==> src/rtl/aer_event_packetizer.sv <==
// AER event packetizer: timestamps polarity-filtered pixel events and queues
// them as {timestamp, x, y, polarity} in a first-word-fall-through FIFO.
module aer_event_packetizer #(
    parameter int ROW_ADD  = 4,
    parameter int COL_ADD  = 4,
    parameter int SIZE     = 16,
    parameter int DEPTH    = 8,
    parameter int TICK_DIV = 1,
    parameter int DROP_W   = 8,
    localparam int WIDTH   = SIZE + ROW_ADD + COL_ADD + 1
) (
    input  logic                     clk_i,
    input  logic                     reset_i,
    input  logic                     enable_i,
    input  logic                     clear_i,
    input  logic [1:0]               pol_en_i,
    input  logic [ROW_ADD-1:0]       x_add_i,
    input  logic [COL_ADD-1:0]       y_add_i,
    input  logic                     polarity_i,
    input  logic                     event_valid_i,
    output logic                     event_ready_o,
    output logic [WIDTH-1:0]         data_out_o,
    output logic                     data_valid_o,
    input  logic                     data_ready_i,
    output logic [SIZE-1:0]          timestamp_o,
    output logic [$clog2(DEPTH):0]   fill_level_o,
    output logic                     overflow_o,
    output logic [DROP_W-1:0]        drop_count_o
);

    localparam int AW = $clog2(DEPTH);
    localparam int PW = (TICK_DIV > 1) ? $clog2(TICK_DIV) : 1;
    localparam logic [AW:0]   FULL_LVL = (AW+1)'(DEPTH);
    localparam logic [PW-1:0] PRE_TC   = PW'(TICK_DIV - 1);

    logic [PW-1:0]     presc_q, presc_d;
    logic [SIZE-1:0]   ts_q, ts_d;
    logic [AW-1:0]     wr_q, wr_d, rd_q, rd_d;
    logic [AW:0]       lvl_q, lvl_d;
    logic              ovf_q, ovf_d;
    logic [DROP_W-1:0] drop_q, drop_d;
    logic [WIDTH-1:0]  mem_q [DEPTH];

    logic full, empty, qualified, push, pop, drop, tick;

    always_comb begin
        full      = (lvl_q == FULL_LVL);
        empty     = (lvl_q == '0);
        qualified = event_valid_i & enable_i & pol_en_i[polarity_i];
        // A full FIFO blocks the push even when a pop frees a slot this cycle.
        push      = qualified & ~full;
        drop      = qualified & full;
        pop       = ~empty & data_ready_i;
        tick      = enable_i && (presc_q == PRE_TC);

        presc_d = presc_q;
        ts_d    = ts_q;
        if (enable_i) begin
            presc_d = tick ? '0 : presc_q + 1'b1;
            if (tick) ts_d = ts_q + 1'b1;
        end

        wr_d = push ? wr_q + 1'b1 : wr_q;
        rd_d = pop  ? rd_q + 1'b1 : rd_q;
        case ({push, pop})
            2'b10:   lvl_d = lvl_q + 1'b1;
            2'b01:   lvl_d = lvl_q - 1'b1;
            default: lvl_d = lvl_q;
        endcase

        ovf_d  = ovf_q;
        drop_d = drop_q;
        if (clear_i) begin
            ovf_d  = 1'b0;
            drop_d = '0;
        end else if (drop) begin
            ovf_d = 1'b1;
            if (drop_q != '1) drop_d = drop_q + 1'b1;
        end
    end

    always_ff @(posedge clk_i) begin
        if (reset_i) begin
            presc_q <= '0;
            ts_q    <= '0;
            wr_q    <= '0;
            rd_q    <= '0;
            lvl_q   <= '0;
            ovf_q   <= 1'b0;
            drop_q  <= '0;
        end else begin
            presc_q <= presc_d;
            ts_q    <= ts_d;
            wr_q    <= wr_d;
            rd_q    <= rd_d;
            lvl_q   <= lvl_d;
            ovf_q   <= ovf_d;
            drop_q  <= drop_d;
        end
    end

    always_ff @(posedge clk_i) begin
        if (push && !reset_i) mem_q[wr_q] <= {ts_q, x_add_i, y_add_i, polarity_i};
    end

    assign event_ready_o = ~full;
    assign data_valid_o  = ~empty;
    assign data_out_o    = empty ? '0 : mem_q[rd_q];
    assign timestamp_o   = ts_q;
    assign fill_level_o  = lvl_q;
    assign overflow_o    = ovf_q;
    assign drop_count_o  = drop_q;

endmodule

==> config.mk <==
export PLATFORM = ihp-sg13g2
export DESIGN_NAME = aer_event_packetizer
export DESIGN_NICKNAME = d
export VERILOG_FILES = /design/src/rtl/aer_event_packetizer.sv
export SDC_FILE = /design/constraint.sdc
export NUM_CORES = 1
export LEC_CHECK = 0
export BUFFER_PORTS_ARGS = -buffer_cell sg13g2_buf_2
export CAP_MARGIN = 0
export CORE_AREA = 25 25 272 275
export DETAILED_ROUTE_END_ITERATION = 10
export DIE_AREA = 0 0 297 300
export GPL_TIMING_DRIVEN = 0
export PLACE_DENSITY = 0.61
export SETUP_SLACK_MARGIN = 0.15
export SYNTH_ARGS = -nofsm -noshare
export SYNTH_HDL_FRONTEND = slang
export SYNTH_SLANG_ARGS = --single-unit
==> constraint.sdc <==
create_clock -name clk_i -period 1.5 [get_ports clk_i]
set_input_delay 0.45 -clock clk_i [delete_from_list [all_inputs] [get_ports clk_i]]
set_output_delay 0.45 -clock clk_i [all_outputs]
set_load 0.005 [all_outputs]
==> flow_summary.ini, run 1 <==
[die]
num_rows = 65
io_pins = 73
die_y_um = 300
die_area_um2 = 89100
well_tap_count = 0
initial_core_util_pct = 34.7
die_width_um = 297
core_area_um2 = 60500

[worst_setup_path]
rr_startpoint = fill_level_o[0]$_SDFFE_PP0P_
cpPeakStageDelay_ns = 0.20
critPathMostFrequentCell = buf_16
crit_slowest_cell = mux4_1
worstSetupEndpointType = output port
cp-start-kind = register
critPathArrivalTime_ns = 1.24
required_ns = 1.05
reg2reg_depth = 13
crit_chain = buf_16 > buf_16 > buf_16 > mux4_1 > nand2b_1 > a21oi_2 > buf_2
crit_type = reg2out
crit_fanout = 8

[global_routing]
grt_max_degree = 9
grt_first_pass_wirelength_mm = 63.6
grt_use_total_pct = 6.31
antenna_found_initial = 0
overflow = 0
grt_pass1_vias = 8148

[timing]
slew_headroom_pct = 91.5
finalCritPeriodShare_pct = 113
grt_setup_unrepaired = yes
hold_ws_ns = 0.293
worst_slack_ns = -0.188
drv_slew = 0
max_freq_mhz = 592
fanout_violations = 0
tightest_slew_ns = 0.214
setup-violations-final = 215
finalHoldViolCount = 0
final.setup_skew_ns = 0.0120
min_period_ns = 1.69

[outcome]
violations = negative setup slack
status = complete, but fails checks

[yosys]
synthDistinctLibCells = 37
yosys_most_used_dff = dfrbpq_1
synth-seq-area-share_pct = 55.7
postSynthCellCount = 837
yosysWarnings = 1
synth.cell_area_um2 = 21000
ys_ff_latch = 239
syn_area_per_cell_um2 = 25.1

[drt]
via_per_inst = 5.68
wl_per_cell_um = 33.2
firstDrtPassIters = 4
antenna_left = 0
drt_iter0_drc = 347
vias = 7475
drc = 0
drt-total-wl_mm = 43.6

[placed_design]
port_buffers = 63
gp_congestion = 0.501
placed_cell_area_um2 = 24000
place_hpwl_mm = 30.4
dp.cells = 1196

[clock_network]
tritoncts = built
htreeDepth = 3
cts_root_buffer = buf_8
path_clk_slew_ns = 0.03
cts_buffers = 39
cts_hold_buf = 0
cts_sinks = 239
cts_buffer_depth = 3
clock_latency_ns = 0.30

[final_layout]
fillers = 3174
final_cells = 1315
nets = 1331
fin_area_um2 = 29600
area_growth_pct = 40.7
final_layout_size_suffix_gt1_share_pct = 24.7
register_area_um2 = 11700
multi_input_area_um2 = 8140
diodes = 0
utilization_pct = 48.9

[power]
p_total_mw = 16.8
cellLeakagePower_nw = 2220
p_per_area_nw_per_um2 = 566
ir_worst_vdd_v = 0.0243

[min_path]
min_from = overflow_o$_SDFFE_PP0P_
whs_path_depth = 2
hp-class = reg2reg

[run]
maxCapViolCount = 0
## final cells by class
class / instances / share of cell area [%]
flip-flops and latches: 239 / 39.6
multi-input cells: 491 / 27.5
repair buffers: 198 / 14.1
plain buffers: 89 / 6.84
tie cells: 239 / 5.87
clock buffers: 41 / 5.63
inverters: 17 / 0.362
clock inverters: 1 / 0.0184
## cell usage after synthesis (2+ instances only)
library cell	count	area [um2]
dfrbpq_1	239	11700
a21o_1	3	38.1
a221oi_1	2	29.0
buf_2	10	90.7
o21ai_1	9	81.6
or2_1	3	27.2
buf_16	4	181
buf_1	31	225
nand2_1	35	254
dlygate4sd1_1	5	72.6
buf_8	17	401
mux2_2	7	140
and2_1	7	63.5
nand3_1	14	127
nor2b_1	7	63.5
and3_1	2	25.4
nand3b_1	3	38.1
a21oi_1	43	390
nor4_1	5	54.4
xnor2_1	8	116
mux4_1	50	1910
buf_4	21	305
xor2_1	3	43.5
mux2_1	203	3680
nand2b_1	28	254
nand4_1	12	131
nor2_1	25	181
inv_1	16	87.1
or4_1	2	29.0
or3_1	6	76.2
and4_1	3	43.5
nor3_1	9	81.6
## what timing repair did
action                                  4_1_cts  5_1_grt
pin swaps                                    19       19
resized for setup                           262       86
setup buffers                                51       26
endpoints found under the setup margin      208      252
## per-layer routing
metal,up-vias,wire length [um],track usage (%)
Metal1,3962,-,-
Metal5,-,17,0
Metal3,88,19200,10.3
Metal4,4,900,0.299
Metal2,3421,23500,15.3
## kinds of logic (layout without fill, tap and decap cells)
logic type             count (synthesis)  after routing  synth area share, %
multiplexers                         260            260                 27.3
flip-flops                           239            239                 55.7
XOR/XNOR                              11             11                0.760
buffers and inverters                106            346                 6.59
AND/OR/NAND/NOR                      163            163                 7.06
other                                  1            239               0.0345
AO/OA/AOI/OAI                         57             57                 2.56
## worst max-delay path: cells and delay by family (launching register included)
family,cells,cell delay [ns]
AND/OR/NAND/NOR,1,0.10
buffers and inverters,4,0.34
flip-flops,1,0.19
AO/OA/AOI/OAI,1,0.11
multiplexers,1,0.20
## through the flow
step / setup TNS [ns] / setup WS (ns)
final: -16.35 / -0.188
after floorplan: 0 / 0.0548
after global routing: -37.04 / -0.276
after detailed placement: -84.32 / -0.695
after global placement: -32.73 / -0.361
after CTS: -11.67 / -0.216
## report_power, final
group          switching [mW]  internal [mW]  total [mW]
combinational           0.959           1.37        2.33
sequential             0.0738           8.89        8.96
clock                    1.92           3.54        5.46
## placed cells by master (no fill, tap or decap), types with 7 or more instances in the layout
cell type / count
o21ai_1: 9
buf_4: 25
mux2_1: 203
nand3_1: 14
tiehi: 239
nand2_2: 11
nand2b_1: 26
buf_2: 78
buf_1: 55
nor2_1: 25
mux2_2: 7
a21oi_2: 24
nand2_1: 24
dfrbpq_1: 236
mux4_1: 50
xnor2_1: 8
a21oi_1: 19
inv_1: 16
and2_1: 7
buf_8: 52
nand4_1: 12
buf_16: 112
## state kept, by name (all words and copies together) (netlist names), named ones only
name	flops
overflow_o	1
mem_q	200
rd_q	3
presc_q	1
wr_q	3
fill_level_o	4
drop_count_o	8
timestamp_o	16
## path summary, 6_finish.rpt
check	end	slack (ns)
worst max-delay path	data_out_o[9]	-0.19
worst min-delay path	overflow_o$_SDFFE_PP0P_	0.29
worst max register to register	mem_q[0][17]$_DFFE_PP_	-0.15
worst min register to register	overflow_o$_SDFFE_PP0P_	0.29
Power figures use the tool's default switching activity.
==> run 2: changes to the inputs <==
- CELL_PAD_IN_SITES_DETAIL_PLACEMENT: not set -> 1
- CELL_PAD_IN_SITES_GLOBAL_PLACEMENT: not set -> 1
- PLACE_DENSITY: 0.61 -> 0.68
==> run 2 against run 1 <==
Against the previous run:
- the flow still finishes with violations (negative setup slack)
- cell area is 2.1% lower
- register-to-register slack worse by 0.06 ns
- first-iteration DRC count is 21% lower
- cell count is 0.30% lower
- fmax is 2.8% lower
- worst hold slack better by 0.0041 ns
- critical endpoint unchanged
==> flow_summary.ini, run 2 (synthesized netlist as in run 1, its figures left out) <==
[outcome]
status = complete, but fails checks
violations = negative setup slack

[drt]
vias = 7522
drt_iter0_drc = 274
drt-total-wl_mm = 45.7
antenna_left = 0
firstDrtPassIters = 4
via_per_inst = 5.74
wl_per_cell_um = 34.9
drc = 0

[worst_setup_path]
crit_slowest_cell = mux4_1
crit_type = reg2out
critPathTopFamily = buffers and inverters
critPathMostFrequentCell = buf_16
worst-path-buf-inv = 4
required_ns = 1.05
reg2reg_depth = 14
critPathArrivalTime_ns = 1.29
cp-start-kind = register
cp_num_cells = 7
crit_fanout = 8
crit_chain = buf_8 > buf_16 > buf_16 > mux4_1 > nand2b_1 > a21oi_2 > buf_2
worstSetupEndpointType = output port
cpPeakStageDelay_ns = 0.25
rrSetupSlack_ns = -0.21

[timing]
min_period_ns = 1.74
fanout_violations = 0
setup-violations-final = 224
drv_slew = 0
tightest_slew_ns = 0.242
hold_ws_ns = 0.297
slew_headroom_pct = 90.3
worst_slack_ns = -0.237
max_freq_mhz = 576
grt_setup_unrepaired = yes
finalCritPeriodShare_pct = 116
final.setup_skew_ns = 0.00587
finalHoldViolCount = 0

[final_layout]
multi_input_area_um2 = 8140
diodes = 0
register_area_um2 = 11700
fin_area_um2 = 29000
final_cells = 1311
largest_reg_flops = 200
nets = 1327
fillers = 3662
final_layout_size_suffix_gt1_share_pct = 25.1
final_cell_mix = 239 x tiehi, 234 x dfrbpq_1, 203 x mux2_1, 93 x buf_16, 90 x buf_2
layout_commonest_cell = tiehi
area_growth_pct = 37.8
regMostFlops = mem_q

[clock_network]
cts_root_buffer = buf_8
cts_buffer_depth = 3
cts_sinks = 239
htreeDepth = 3
tritoncts = built
path_clk_slew_ns = 0.03
cts_buffers = 39
clock_latency_ns = 0.30

[placed_design]
dp.cells = 1196
gp_congestion = 0.497
port_buffers = 63
place_hpwl_mm = 32.0
placed_cell_area_um2 = 24000

[global_routing]
grt_pass1_vias = 8132
grt_max_degree = 9
overflow = 0
grt_first_pass_wirelength_mm = 64.2
grt_use_total_pct = 6.35
antenna_found_initial = 0

[power]
p_int_mw = 13.8
power_frac_comb_pct = 14.1
clkPwrFrac_pct = 32.5
ir_worst_vdd_v = 0.00710
swShare_pct = 17.8
cellLeakagePower_nw = 2110
p_sw_mw = 2.99
power_frac_seq_pct = 53.4
p_per_area_nw_per_um2 = 580

[die]
core_area_um2 = 60500
die_y_um = 300
die_width_um = 297
initial_core_util_pct = 34.7
num_rows = 65
io_pins = 73
well_tap_count = 0
die_area_um2 = 89100

[min_path]
hp-class = reg2reg
whs_path_depth = 2

[run]
maxCapViolCount = 0
==> run 2: area by class of cell <==
| type | instances | share of cell area [%] |
|---|---|---|
| plain buffers | 89 | 6.79 |
| clock buffers | 41 | 5.75 |
| clock inverters | 1 | 0.0188 |
| inverters | 17 | 0.357 |
| multi-input cells | 491 | 28.1 |
| flip-flops and latches | 239 | 40.5 |
| tie cells | 239 | 5.99 |
| repair buffers | 194 | 12.5 |
==> run 2: worst paths after layout <==
kind                           startpoint                 endpoint
max                              register            data_out_o[9]
min               overflow_o$_SDFFE_PP0P_  overflow_o$_SDFFE_PP0P_
max reg2reg  fill_level_o[0]$_SDFFE_PP0P_   mem_q[7][11]$_DFFE_PP_
min reg2reg       overflow_o$_SDFFE_PP0P_  overflow_o$_SDFFE_PP0P_
==> run 2: layer usage <==
layer,share of wire [%],wire [um],GRT usage [%]
Metal5,0,0,0
Metal4,0.89,406,0.130
Metal3,43,19600,10.2
Metal2,56,25800,15.7
==> run 2: worst min-delay path, delay by kind of cell (launching register included) <==
family | cells | cell delay [ns]
DFF | 1 | 0.17
AOI/OAI and AO/OA | 1 | 0.05
buffers and inverters | 1 | 0.03
==> run 2: what timing repair did <==
action,in CTS,in global routing
hold buffers,0,0
endpoints found under the hold margin,0,0
pin swaps,16,12
setup endpoints to repair,188,252
setup buffers,25,48
resized for setup,200,129
==> run 2: metrics by stage <==
stage / util (%) / TNS, ns / worst slack, ns / power, mW
finish: 47.9 / -24.10 / -0.237 / 16.8
global route: 47.9 / -39.55 / -0.317 / 17.3
CTS: 44.8 / -9.58 / -0.213 / 16.7
detailed placement: 39.7 / -74.96 / -0.655 / 10.5
global placement: 39.0 / -24.38 / -0.342 / 10.4
floorplan: - / 0 / 0.0548 / 9.94
==> run 2: power by group through the flow <==
| stage | clock network (mW) | registers (mW) | logic, mW |
|---|---|---|---|
| 6_report | 5.47 | 8.97 | 2.37 |
| 3_5_place_dp | 0 | 9.03 | 1.47 |
| 3_3_place_gp | 0 | 9.03 | 1.40 |
| 5_1_grt | 5.75 | 8.98 | 2.54 |
| 2_1_floorplan | 0 | 9.01 | 0.937 |
| 4_1_cts | 5.52 | 8.96 | 2.18 |
